--- src/rtl/ifetch_pkg.sv ---
// ifetch_pkg: definitions shared by the instruction fetch sequencer and its queue.
//   INSTR_W / ADDR_W : instruction and byte-address widths
//   fetch_state_e    : sequencer states (IDLE, FETCH, END, FAULT)
//   fetch_entry_t    : one queued fetch, {pc, instr}
//   WORD_ALIGN       : low address bits required for a word-aligned target
package ifetch_pkg;

    localparam int INSTR_W = 32;
    localparam int ADDR_W  = 32;

    localparam logic [1:0] WORD_ALIGN = 2'b00;

    typedef enum logic [1:0] {
        ST_IDLE  = 2'd0,
        ST_FETCH = 2'd1,
        ST_END   = 2'd2,
        ST_FAULT = 2'd3
    } fetch_state_e;

    typedef struct packed {
        logic [ADDR_W-1:0]  pc;
        logic [INSTR_W-1:0] instr;
    } fetch_entry_t;

    function automatic logic is_word_aligned(input logic [ADDR_W-1:0] addr);
        return addr[1:0] == WORD_ALIGN;
    endfunction

endpackage

--- src/rtl/ifetch_queue.sv ---
// ifetch_queue: 2-entry FIFO of fetched {pc, instr} words.
//   clk, reset_i : clock and synchronous active-high reset
//   push_i       : enqueue entry_i (accepted when not full, or full with a pop)
//   pop_i        : drop the head (ignored when empty)
//   flush_i      : empty the queue; wins over push and pop
//   entry_i      : entry to enqueue
//   head_o       : head entry; holds its last value while the queue is empty
//   valid_o      : queue non-empty
//   full_o       : queue holds DEPTH entries
module ifetch_queue
    import ifetch_pkg::*;
#(
    parameter int DEPTH = 2
) (
    input  logic         clk,
    input  logic         reset_i,
    input  logic         push_i,
    input  logic         pop_i,
    input  logic         flush_i,
    input  fetch_entry_t entry_i,
    output fetch_entry_t head_o,
    output logic         valid_o,
    output logic         full_o
);

    localparam logic [1:0] CNT_FULL = 2'(DEPTH);

    // Slot 0 is always the head; slot 1 is the entry behind it.
    fetch_entry_t slot_q [DEPTH];
    fetch_entry_t slot_d [DEPTH];
    logic [1:0]   count_q, count_d;
    logic         pop_ok, push_ok;

    always_comb begin
        slot_d  = slot_q;
        count_d = count_q;
        pop_ok  = pop_i && (count_q != 2'd0);
        push_ok = push_i && ((count_q != CNT_FULL) || pop_ok);

        if (flush_i) begin
            // Data is left in place so the outputs keep their last value.
            count_d = 2'd0;
        end else begin
            case ({push_ok, pop_ok})
                2'b11: begin
                    if (count_q == CNT_FULL) begin
                        slot_d[0] = slot_q[1];
                        slot_d[1] = entry_i;
                    end else begin
                        slot_d[0] = entry_i;
                    end
                end
                2'b10: begin
                    if (count_q == 2'd0) slot_d[0] = entry_i;
                    else                 slot_d[1] = entry_i;
                    count_d = count_q + 2'd1;
                end
                2'b01: begin
                    // Popping the last entry leaves slot 0 untouched (hold).
                    if (count_q == CNT_FULL) slot_d[0] = slot_q[1];
                    count_d = count_q - 2'd1;
                end
                default: ;
            endcase
        end
    end

    always_ff @(posedge clk) begin
        if (reset_i) begin
            count_q <= 2'd0;
            for (int i = 0; i < DEPTH; i++) slot_q[i] <= '0;
        end else begin
            count_q <= count_d;
            for (int i = 0; i < DEPTH; i++) slot_q[i] <= slot_d[i];
        end
    end

    assign head_o  = slot_q[0];
    assign valid_o = (count_q != 2'd0);
    assign full_o  = (count_q == CNT_FULL);

endmodule

--- src/rtl/ifetch_ctrl.sv ---
// ifetch_ctrl: fetch sequencer for a byte-addressed, big-endian instruction memory.
//   clk, reset          : clock and synchronous active-high reset
//   run                 : fetch enable
//   iaddr / instruction : address to imemory (the PC) and the word it returns
//   inst_out, inst_pc   : head of the fetch queue and its byte address
//   inst_valid / ready  : handshake to decode; pop when both are high
//   redirect, redirect_pc : taken branch/jump pulse and its target
//   halted              : program exhausted, no more fetches
//   fault, fault_pc     : sticky bad-redirect flag and the offending target
//   fetch_count         : words pushed since reset (wraps)
module ifetch_ctrl
    import ifetch_pkg::*;
#(
    parameter logic [ADDR_W-1:0] RESET_PC   = 32'h0000_0000,
    parameter int unsigned       IMEM_BYTES = 40,
    parameter int                Q_DEPTH    = 2
) (
    input  logic               clk,
    input  logic               reset,
    input  logic               run,
    output logic [ADDR_W-1:0]  iaddr,
    input  logic [INSTR_W-1:0] instruction,
    output logic [INSTR_W-1:0] inst_out,
    output logic [ADDR_W-1:0]  inst_pc,
    output logic               inst_valid,
    input  logic               inst_ready,
    input  logic               redirect,
    input  logic [ADDR_W-1:0]  redirect_pc,
    output logic               halted,
    output logic               fault,
    output logic [ADDR_W-1:0]  fault_pc,
    output logic [31:0]        fetch_count
);

    // One extra bit so pc+4 and the limit compare without wrap-around.
    localparam logic [ADDR_W:0] IMEM_LIMIT = (ADDR_W + 1)'(IMEM_BYTES);

    fetch_state_e      state_q;
    logic [ADDR_W-1:0] pc_q;
    logic              halted_q;
    logic              fault_q;
    logic [ADDR_W-1:0] fault_pc_q;
    logic [31:0]       fetch_count_q;

    logic              q_valid, q_full;
    fetch_entry_t      q_head, q_entry;
    logic              pop, push, take_redirect, redirect_ok;
    logic [ADDR_W:0]   pc_plus4_wide;

    always_comb begin
        pop           = q_valid && inst_ready;
        take_redirect = redirect && (state_q != ST_FAULT);
        redirect_ok   = is_word_aligned(redirect_pc) && ({1'b0, redirect_pc} < IMEM_LIMIT);
        // A redirect cycle never pushes: the word at the old pc is discarded.
        push          = (state_q == ST_FETCH) && run && !take_redirect && (!q_full || pop);
        pc_plus4_wide = {1'b0, pc_q} + (ADDR_W + 1)'(4);
        q_entry.pc    = pc_q;
        q_entry.instr = instruction;
    end

    ifetch_queue #(
        .DEPTH (Q_DEPTH)
    ) u_queue (
        .clk     (clk),
        .reset_i (reset),
        .push_i  (push),
        .pop_i   (pop),
        .flush_i (take_redirect),
        .entry_i (q_entry),
        .head_o  (q_head),
        .valid_o (q_valid),
        .full_o  (q_full)
    );

    always_ff @(posedge clk) begin
        if (reset) begin
            state_q       <= ST_IDLE;
            pc_q          <= RESET_PC;
            halted_q      <= 1'b0;
            fault_q       <= 1'b0;
            fault_pc_q    <= '0;
            fetch_count_q <= '0;
        end else begin
            if (push) fetch_count_q <= fetch_count_q + 32'd1;

            if (take_redirect) begin
                if (redirect_ok) begin
                    pc_q     <= redirect_pc;
                    halted_q <= 1'b0;
                    // A redirect while idle only moves the pc.
                    if (state_q != ST_IDLE) state_q <= run ? ST_FETCH : ST_IDLE;
                end else begin
                    // pc is frozen at its current value once faulted.
                    state_q    <= ST_FAULT;
                    fault_q    <= 1'b1;
                    fault_pc_q <= redirect_pc;
                    halted_q   <= 1'b0;
                end
            end else begin
                case (state_q)
                    ST_IDLE: begin
                        if (run) state_q <= ST_FETCH;
                    end
                    ST_FETCH: begin
                        if (!run) begin
                            state_q <= ST_IDLE;
                        end else if (push) begin
                            pc_q <= pc_plus4_wide[ADDR_W-1:0];
                            // The last word below the limit was just queued.
                            if (pc_plus4_wide >= IMEM_LIMIT) begin
                                state_q  <= ST_END;
                                halted_q <= 1'b1;
                            end
                        end
                    end
                    ST_END:   ;
                    ST_FAULT: ;
                    default:  state_q <= ST_IDLE;
                endcase
            end
        end
    end

    assign iaddr       = pc_q;
    assign inst_out    = q_head.instr;
    assign inst_pc     = q_head.pc;
    assign inst_valid  = q_valid;
    assign halted      = halted_q;
    assign fault       = fault_q;
    assign fault_pc    = fault_pc_q;
    assign fetch_count = fetch_count_q;

endmodule

--- config.mk ---
export PLATFORM = ihp-sg13g2
export DESIGN_NAME = ifetch_ctrl
export DESIGN_NICKNAME = d
export VERILOG_FILES = /design/src/rtl/ifetch_pkg.sv /design/src/rtl/ifetch_queue.sv /design/src/rtl/ifetch_ctrl.sv
export SDC_FILE = /design/constraint.sdc
export NUM_CORES = 1
export LEC_CHECK = 0
export BUFFER_PORTS_ARGS = -buffer_cell sg13g2_buf_1
export CORE_MARGIN = 30
export CORE_UTILIZATION = 50
export CTS_BUF_LIST = sg13g2_buf_8
export CTS_CLUSTER_DIAMETER = 100
export DETAILED_ROUTE_END_ITERATION = 8
export PLACE_DENSITY_LB_ADDON = 0.15
export SYNTH_ARGS = -nofsm -noshare
export SYNTH_HDL_FRONTEND = slang
export SYNTH_SLANG_ARGS = --single-unit
--- constraint.sdc ---
create_clock -name clk -period 2 [get_ports clk]
set_input_delay 0.4 -clock clk [delete_from_list [all_inputs] [get_ports clk]]
set_output_delay 0.4 -clock clk [all_outputs]
set_load 0.01 [all_outputs]
==> results of run 1 <==
power groups by stage:
stage	Combinational [mW]	Clock [mW]	Sequential [mW]
after floorplan	0.311	0	6.46
after global placement	0.490	0	6.47
after detailed placement	0.493	0	6.47
after CTS	0.495	2.74	6.41
after global routing	0.561	2.91	6.41
final	0.494	2.71	6.41
critical path: stages, from the launching register on:
cell and delay, ps:
dfrbpq_1 220, inv_1 120, nand3_1 200, buf_2 150
o21ai_1 120, a21o_1 200, buf_8 120, buf_1 180
o21ai_1 100, a21oi_1 80
worst max path at each step:
stage	start	endpoint	slack, ps	depth (start not counted)
5_1_grt	iaddr[4]$_SDFFE_PP0P_	iaddr[17]$_SDFFE_PP0P_	200	7
3_5_place_dp	run	u_queue.head_o[38]$_SDFFE_PP0P_	120	10
4_1_cts	fetch_count[7]$_SDFFE_PP0P_	fetch_count[24]$_SDFFE_PP0P_	360	7
6_report	state_q[1]$_SDFFE_PP0P_	u_queue.head_o[63]$_SDFFE_PP0P_	380	9
2_1_floorplan	redirect	fetch_count[29]$_SDFFE_PP0P_	450	9
3_3_place_gp	run	u_queue.head_o[38]$_SDFFE_PP0P_	140	10
synth_stat cells (16+ instances only):
cell type / instances
dfrbpq_1: 230
nor4_1: 16
buf_1: 124
a21oi_1: 262
nand4_1: 23
nor2_1: 66
buf_2: 42
and2_1: 22
o21ai_1: 101
inv_1: 18
xor2_1: 19
nand2_1: 282
nand3_1: 20
sequential cells by signal (all words and copies together) (netlist names):
signal           count
u_queue.head_o      64
u_queue.slot_q      64
fault_pc            32
fetch_count         32
iaddr               32
state_q              2
u_queue.count_q      2
fault                1
halted               1
metal layers:
| metal | up-vias | wire length (um) |
|---|---|---|
| Metal5 | - | 0 |
| Metal4 | 0 | 1150 |
| Metal3 | 175 | 22800 |
| Metal2 | 4563 | 24600 |
| Metal1 | 5382 | - |
cell families after synthesis:
family          count (synthesis)
simple gates                  502
compound gates                373
flops                         230
buf+inv                       210
xor+xnor                       34
mux                             3
other cells                     1
per-stage QoR:
| step | hold WS (ps) | area, um^2 | utilization, % | power (mW) |
|---|---|---|---|---|
| 5_1_grt | 260 | 25100 | 59.8 | 9.88 |
| 3_3_place_gp | 274 | 24200 | 57.5 | 6.96 |
| 3_5_place_dp | 279 | 24200 | 57.5 | 6.96 |
| 6_report | 287 | 25100 | 59.8 | 9.61 |
| 2_1_floorplan | 269 | 23000 | - | 6.78 |
| 4_1_cts | 274 | 25100 | 59.8 | 9.64 |
cell type report:
type                       instances  area (um^2)  area share, %
multi-input combinational        912         8160           32.5
inverter                          18         98.0          0.390
timing repair buffer             393         2960           11.8
clock buffer                      41          967           3.85
clock inverter                     1         7.26         0.0289
tie                              230         1670           6.64
sequential                       230        11300           44.8
==> results.md, run 1 <==
* CTS tree: built
* DR DRC count at 0
* Initial antenna violation count at 0
* R2r startpoint: state_q[1]$_SDFFE_PP0P_
* Compound-cell area share of the yosys netlist at between 10% and 20%
* Via count at 10100
* H-Tree Depth at 3
* Clk slew on worst S/H paths at 30 ps
* Commonest non-fill, non-tap cell in the layout: buf_1
* Die Wd at 267 um
* Pre-CTS WS at about 120 ps
* Largest net degree at the start of global routing at 9
* Psw at 1.58 mW
* Vias in the first global route at 10600
* Worst skew pair latency at 280 ps
* # setup viols final at 0
* Rel. slew slack at 82.9%
* Worst Hold Class: reg2reg
* Power Dens Cells at 382 nW/um^2
* CP arrival at approximately 1800 ps
* PortBufs at 231
* Synth top area share at between 50% and 60%
* Hpwl dp at 39200 um
* Yosys synthesis warning count at 1
* GP Congestion at 0.596
* Status: completed
* RSZ-0062 raised after global routing: false
* Final Hold Fails at 0
* CTS Buffer Depth at 3
* Comb power frac at 5.1%
* Drt total wl at between 40000 and 50000 um
* Critical-path maximum fanout at 8
* Maxcap violations at 0
* Largest family of logic cells by synthesized area: simple AND/OR/NAND/NOR gates
* Dominant synthesized flop cell: dfrbpq_1
* Area added between synthesis and finish at 17.8%
* Full die area at roughly 71000 um^2
* Hold depth at 2
* Metal3 global-route usage at 14.9%
* First DRT Iteration DRCs at 582
* Synthesized area per cell at 15.8 um^2
* Placed cell count at 1783
* Diode count at 0
* Initial Utilization at 50.8%
* Number of fill cells in the layout at 2328
* Synthesized area at about 21000 um^2
* Number of iterations in the first detailed-routing pass at 5
* Crit. End Element: register
* Global-route wire length before repair at 74300 um
* Ports at 232
* DIE HEIGHT at 267 um
* CTS buffer count at 38
* Tcrit/Tclk final at roughly 80%
* Int Pwr at 8.03 mW
* GRT Util Overall at 8.81%
* Pins over their fanout limit at 0
* Setup TNS at 0 ps
* Worst R2R Setup Slack at 380 ps
* Post-DR wirelength/cell at 26.6 um
* Number of gates resized after cts at 0
* Share of layout cells above drive strength 1 at around 4.4%
* Antenna Violating Nets Remaining at 0
* Worst setup margin at 375 ps
* Remaining Overflow, GRT at 0
* Post-cts hold buffer count at 0
* Dominant cell type by area after synthesis: dfrbpq_1
* Ranking of synthesized cells by area: dfrbpq_1 53%, a21oi_1 11%, nand2_1 9.6%, o21ai_1 4.3%, buf_1 4.2%
* Netlist cell types at 37
* Final net count at 1892
* Clock power share at ~28%
* Post-synthesis simple-gate area fraction at slightly below 20%
* Lkg Pwr at 1140 nW
* Max Clock Freq at 616 MHz
* Most frequent cells in the layout: 364 x buf_1, 282 x nand2_1, 262 x a21oi_1, 230 x dfrbpq_1, 230 x tiehi
* Slew Limit Fails at 0
* Net Sw Frac at 16.4%
* Xor/xnor share of the synthesized area at about 2.3%
* Number of synthesized register bits at between 200 and 250
* RR Endpoint: u_queue.head_o[63]$_SDFFE_PP0P_
* Min-Delay Endpoint: u_queue.head_o[61]$_SDFFE_PP0P_
* Clock skew at between 5 and 6 ps
* DR vias/cell at 5.55
* Setup CP Type: reg2reg
* Metal4 Usage GRT at 0.167%
* Mux share of post-synthesis cell area at 0.255%
* Post-synthesis sequential area ratio at 52.8%
* CTS Sinks at between 200 and 250
* Post-Synthesis Cells at 1353
* Worst Max-Slew Pin Slew at roughly 430 ps
* Worst EP required at 2150 ps
* Rows at between 50 and 60
* Hold Path Origin: u_queue.slot_q[61]$_SDFFE_PP0P_
* Seq pwr share at 66.7%
* Nature of the critical path startpoint: register
* Clock root buffer: buf_8
* Tmin final at 1620 ps
* Setup Fix Bufs, Post-CTS at 0
* Worst R2R Path Depth at 9
* Core ar. at 42000 um^2
* Routing usage on Metal2 at 20.8%
* N_taps at 0
* Top Usage Layer GRT: Metal2
* Peak VDD IR at between 6000 and 7000 uV
* Final non-filler cell total at 1825
Power figures use the tool's default switching activity.
==> inputs of run 2 (changes only) <==
--- a/config.mk
+++ b/config.mk
@@ -5,6 +5,7 @@
 export SDC_FILE = /design/constraint.sdc
 export NUM_CORES = 1
 export LEC_CHECK = 0
+export ABC_AREA = 1
 export BUFFER_PORTS_ARGS = -buffer_cell sg13g2_buf_1
 export CORE_MARGIN = 30
 export CORE_UTILIZATION = 50
==> constraint.sdc (replaced) <==
create_clock -name clk -period 1.5 [get_ports clk]
set_input_delay 0.3 -clock clk [delete_from_list [all_inputs] [get_ports clk]]
set_output_delay 0.3 -clock clk [all_outputs]
set_load 0.01 [all_outputs]
==> results.md, run 2 <==
* Failing checks: negative setup slack
* Comb power frac at between 6 and 7%
* Initial antenna violation count at 0
* Diode count at 0
* RSZ-0062 raised after global routing: true
* CTS Buffer Depth at 3
* Global-route wire length before repair at around 70000 um
* Maxcap violations at 0
* Worst Max-Slew Pin Slew at about 210 ps
* Most common cell in the synthesized netlist: a21oi_1
* Lkg Pwr at 1030 nW
* Post-Synthesis Cells at about 1300
* Dominant synthesized flop cell: dfrbpq_1
* Slew Limit Fails at 0
* GRT Util Overall at 8.52%
* Clock power share at 27.5%
* Die Wd at 264 um
* Synthesized area at 20900 um^2
* GP Congestion at 0.572
* Number of iterations in the first detailed-routing pass at 5
* Post-cts hold buffer count at 0
* Full die area at 69900 um^2
* Number of fill cells in the layout at ~2200
* Ranking of synthesized cells by area: dfrbpq_1 54%, a21oi_1 12%, o21ai_1 8.0%, buf_1 5.2%, nand2_1 4.3%
* Rel. slew slack at 91.5%
* Dominant cell type by area after synthesis: dfrbpq_1
* Setup TNS at -17170 ps
* Final Hold Fails at 0
* Psw at 2.15 mW
* Synthesized area per cell at 15.5 um^2
* Net Sw Frac at 16.6%
* Pins over their fanout limit at 0
* Commonest non-fill, non-tap cell in the layout: buf_1
* Initial Utilization at 50.2%
* Rows at 54
* DR WL Metal4 at ~800 um
* Core ar. at 41600 um^2
* Largest net degree at the start of global routing at 9
* Metal2 wire length at about 24000 um
* PortBufs at 231
* First DRT Iteration DRCs at just under 500
* CP arrival at roughly 2500 ps
* CTS buffer count at 38
* Max Clock Freq at 426 MHz
* Ports at 232
* Number of synthesized register bits at 230
* Most frequent cells in the layout: 468 x buf_1, 263 x a21oi_1, 230 x tiehi, 223 x dfrbpq_1, 185 x o21ai_1
* Synth top area share at 53.9%
* Clk slew on worst S/H paths at 30 ps
* Hpwl dp at between 30000 and 40000 um
* Seq pwr share at 65.7%
* Remaining Overflow, GRT at 0
* # setup viols final at 55
* Nature of the critical path startpoint: register
* Vias in the first global route at approximately 11000
* Worst Hold Class: in2reg
* Netlist cell types at 29
* Clock skew at 8.46 ps
* Yosys synthesis warning count at 1
* Int Pwr at 10.8 mW
* Power Dens Cells at around 480 nW/um^2
* Worst setup margin at -845 ps
* DR DRC count at 0
* DR vias/cell at 5.14
* H-Tree Depth at 3
* Crit. End Element: register
* Via count at 10400
* Tcrit/Tclk final at 156%
* Synth top cells by count: 270 x a21oi_1, 230 x dfrbpq_1, 185 x o21ai_1, 149 x buf_1, 145 x inv_1
* Post-DR wirelength/cell at 22.5 um
* Area added between synthesis and finish at 29.5%
* Post-synthesis sequential area ratio at between 50% and 60%
* CTS tree: built
* Worst skew pair latency at 280 ps
* CTS Sinks at 230
* DIE HEIGHT at 264 um
* Setup CP Type: reg2reg
* Metal3 WL post-DR at approximately 20000 um
* Final core utilization at 65.0%
* Worst EP required at 1650 ps
* Status: finished with violations
* Final net count at approximately 2100
* Clock root buffer: buf_8
* Drt total wl at 45600 um
* Share of layout cells above drive strength 1 at 11.6%
* Tmin final at ~2300 ps
* Critical-path maximum fanout at 5
* Peak VDD IR at approximately 8400 uV
* Antenna Violating Nets Remaining at 0
* N_taps at 0
==> run 2: changes by cell type in the layout (fill, tap and decap cells not counted), sizes merged, moves of 8 or more <==
| cell | delta |
|---|---|
| a21oi | +8 |
| and2 | -22 |
| and3 | -8 |
| and4 | -11 |
| buf | +181 |
| inv | +133 |
| nand2 | -140 |
| nand4 | -12 |
| nor2 | -10 |
| nor2b | +19 |
| nor3 | +22 |
| o21ai | +84 |
| or2 | -8 |
==> run 2: final timing paths <==
path,depth (start not counted),end,from,slack [ps]
max,26,iaddr[31]$_SDFFE_PP0P_,iaddr[2]$_SDFFE_PP0P_,-850
max reg2reg,26,iaddr[31]$_SDFFE_PP0P_,iaddr[2]$_SDFFE_PP0P_,-850
min,3,fault_pc[0]$_SDFFE_PP0P_,redirect_pc[0],200
min reg2reg,2,halted$_SDFFE_PP0P_,halted$_SDFFE_PP0P_,280
==> run 2: cell families (layout without fill, tap and decap cells) <==
family	count (synthesis)	in the layout	synth area share (%)
AO/OA/AOI/OAI	462	462	20.1
XOR/XNOR	28	28	1.94
buffers and inverters	317	767	11.2
flip-flops	230	230	53.9
other	1	230	0.0347
AND/OR/NAND/NOR	310	310	12.8
==> run 2: power groups by stage <==
stage	registers, mW	logic (mW)	clock network, mW
after global routing	8.52	1.00	3.87
after global placement	8.60	0.838	0
after floorplan	8.63	0.458	0
after CTS	8.52	0.874	3.64
final	8.52	0.886	3.56
after detailed placement	8.60	0.852	0
==> run 2: timing repair <==
action / 4_1_cts / 5_1_grt
pin swaps: 10 / 15
endpoints found under the setup margin: 103 / 157
resized for setup: 19 / 42
setup buffers: 33 / 15
endpoints found under the hold margin: 0 / 0
==> run 2: cell type report <==
class                      count  area [um^2]  share of cell area, %
inverter                     151          864                   3.19
timing repair buffer         574         4850                   17.9
clock inverter                 1         7.26                 0.0268
tie                          230         1670                   6.17
multi-input combinational    800         7440                   27.5
sequential                   230        11300                   41.7
clock buffer                  41          967                   3.57
==> run 2: critical path, cell delays in order (launching register included) <==
cell and delay [ps]:
dfrbpq_2 190, nand2_2 60, nor2b_2 70, nand2_2 60, nor2_2 70, nand2_2 60, nor2b_2 70, nand2_2 60
nor2b_2 60, nand2_2 60, nor2b_2 60, nand2_2 60, nor2b_2 70, nand2_2 60, nor2b_2 70, nand2_2 60
nor2b_2 60, nand2_2 60, nor2_2 60, nand4_1 200, nor3_2 210, buf_1 120, nand3_1 100, nor2_1 80
nand2b_1 80, nand2_1 60, a21oi_2 60
==> run 2: routing by layer <==
metal | track usage [%] | vias to the layer above | part of all wire [%]
Metal5 | 0 | - | 0
Metal4 | 0 | 0 | 1.7
Metal3 | 13.9 | 130 | 45
Metal2 | 20.9 | 4588 | 53
Metal1 | - | 5699 | -
==> run 2: metrics by stage <==
step                      instances  setup WS, ps  hold WS (ps)  instance area, um^2  power, mW
after floorplan                1577          -924           270                22600       9.09
after global routing           2027         -1040           170                27100       13.4
after detailed placement       1960          -890           277                25700       9.46
after global placement         1957          -824           275                25600       9.44
after CTS                      2026          -718           172                26900       13.0
final                          2027          -845           199                27100       13.0
==> inputs of run 3 (changes only) <==
--- a/config.mk
+++ b/config.mk
@@ -8,7 +8,7 @@
 export ABC_AREA = 1
 export BUFFER_PORTS_ARGS = -buffer_cell sg13g2_buf_1
 export CORE_MARGIN = 30
-export CORE_UTILIZATION = 50
+export CORE_UTILIZATION = 35
 export CTS_BUF_LIST = sg13g2_buf_8
 export CTS_CLUSTER_DIAMETER = 100
 export DETAILED_ROUTE_END_ITERATION = 8
==> results.md, run 3 (synthesized netlist as in run 2, its figures left out) <==
* Comb power frac at 7.2%
* CP arrival at 2430 ps
* Peak VDD IR at 10900 uV
* Share of layout cells above drive strength 1 at 12.1%
* Maxcap violations at 0
* CTS tree: built
* Crit. End Element: register
* Clock power share at between 20% and 30%
* RSZ-0062 raised after global routing: true
* Clock root buffer: buf_8
* Remaining Overflow, GRT at 0
* Number of iterations in the first detailed-routing pass at 4
* Seq pwr share at 65.1%
* Hold Slack at 189 ps
* Rows at between 60 and 70
* Worst setup margin at -780 ps
* Antenna Violating Nets Remaining at 0
* Commonest non-fill, non-tap cell in the layout: buf_1
* Worst skew pair latency at 280 ps
* Power Dens Cells at 473 nW/um^2
* Full die area at between 90000 and 100000 um^2
* Initial Utilization at roughly 35%
* Hpwl dp at ~39000 um
* Worst Hold Class: in2reg
* Psw at 2.22 mW
* Area added between synthesis and finish at 32.3%
* Drt total wl at 48800 um
* Pins over their fanout limit at 0
* GRT Util Overall at around 7%
* Worst Max-Slew Pin Slew at 243 ps
* N_taps at 0
* Status: finished with violations
* Failing checks: negative setup slack
* Worst R2R Path Depth at 30
* Most frequent cells in the layout: 503 x buf_1, 266 x a21oi_1, 230 x tiehi, 222 x dfrbpq_1, 185 x o21ai_1
* Critical path's slowest cell: dfrbpq_2
* Placed cell count at 1963
* DR DRC count at 0
* Slew Limit Fails at 0
* Net Sw Frac at around 17%
* Final non-filler cell total at about 2100
* Max Clock Freq at 439 MHz
* # setup viols final at 38
* Hold depth at 3
* Final Hold Fails at 0
* Via count at approximately 10000
* Tot Pwr at 13.1 mW
* CTS Buffer Depth at 3
* DIE HEIGHT at 304 um
* Post-DR wirelength/cell at around 24 um
* Core ar. at 59000 um^2
* PortBufs at 231
* Initial antenna violation count at 0
* Tcrit/Tclk final at 152%
* Most frequent CP cell: buf_1
* CTS buffer count at 38
* Worst EP required at 1650 ps
* Rel. slew slack at 90.3%
* Clk slew on worst S/H paths at 30 ps
* Die Wd at 304 um
* Clock skew at roughly 12 ps
* H-Tree Depth at 3
* Global-route wire length before repair at 75000 um
* Critical-path maximum fanout at 2
* Vias in the first global route at 11000
* Number of fill cells in the layout at 3695
* Tmin final at between 2000 and 2500 ps
* Largest net degree at the start of global routing at 9
* Final net count at 2126
* Lkg Pwr at approximately 2000 nW
* Post-cts hold buffer count at 0
* Setup CP Type: reg2reg
* Int Pwr at ~11 mW
* Diode count at 0
* CTS Sinks at between 200 and 250
* First DRT Iteration DRCs at between 300 and 400
* GP Congestion at roughly 0.56
* Nature of the critical path startpoint: register
* Max incr delay on CP at 190 ps
* Ports at 232
* DR vias/cell at 4.99
run 3: cell count changes in the layout (fill, tap and decap cells not counted), moves of 4 or more:
cell and delta:
buf_2 -16, buf_1 +35, nor2_1 -8, nor3_2 +8, inv_2 +4, nor2_2 +8, buf_4 -6, buf_8 +18
nor3_1 -8
run 3: area by class of cell:
cell class / count / area [um^2] / share of cell area (%)
clock buffer: 41 / 967 / 3.50
sequential: 230 / 11300 / 40.8
multi-input combinational: 800 / 7510 / 27.1
clock inverter: 2 / 10.9 / 0.0394
inverter: 151 / 873 / 3.16
timing repair buffer: 606 / 5340 / 19.3
tie: 230 / 1670 / 6.04
run 3: final timing paths:
path | slack (ps) | end | from
max reg2reg | -780 | state_q[0]$_SDFFE_PP0P_ | state_q[1]$_SDFFE_PP0P_
max | -780 | state_q[0]$_SDFFE_PP0P_ | state_q[1]$_SDFFE_PP0P_
min reg2reg | 280 | halted$_SDFFE_PP0P_ | halted$_SDFFE_PP0P_
min | 190 | fault_pc[12]$_SDFFE_PP0P_ | redirect_pc[12]
run 3: per-layer routing:
metal | GRT usage (%) | wire, um
Metal4 | 0.0137 | 636
Metal3 | 11.8 | 22900
Metal5 | 0 | 0
Metal2 | 16.1 | 25300
run 3: worst max-delay path, delay by kind of cell, from the launching register on:
| family | cells | cell delay (ps) |
|---|---|---|
| buf+inv | 27 | 1750 |
| flops | 1 | 190 |
| simple gates | 2 | 150 |
| compound gates | 1 | 60 |
run 3: timing repair:
| action | in CTS | in global routing |
|---|---|---|
| gates resized for setup | 28 | 58 |
| endpoints found under the hold margin | 0 | 0 |
| setup buffers | 88 | 18 |
| endpoints found under the setup margin | 115 | 165 |
| pin swaps | 12 | 35 |
run 3: through the flow:
| stage | setup slack [ps] | TNS, ps | util [%] | area, um^2 |
|---|---|---|---|---|
| 6_report | -780 | -16310 | 46.9 | 27600 |
| 5_1_grt | -994 | -25110 | 46.9 | 27600 |
| 4_1_cts | -739 | -18190 | 46.7 | 27600 |
| 3_5_place_dp | -915 | -58990 | 43.8 | 25800 |
| 3_3_place_gp | -863 | -51910 | 43.8 | 25800 |
| 2_1_floorplan | -924 | -17850 | - | 22600 |
run 3: power by group through the flow:
| stage | combinational (mW) | sequential [mW] | clock [mW] |
|---|---|---|---|
| CTS | 0.930 | 8.52 | 3.72 |
| detailed placement | 0.891 | 8.60 | 0 |
| global route | 1.07 | 8.52 | 3.94 |
| floorplan | 0.458 | 8.63 | 0 |
| global placement | 0.887 | 8.60 | 0 |
| finish | 0.944 | 8.52 | 3.62 |
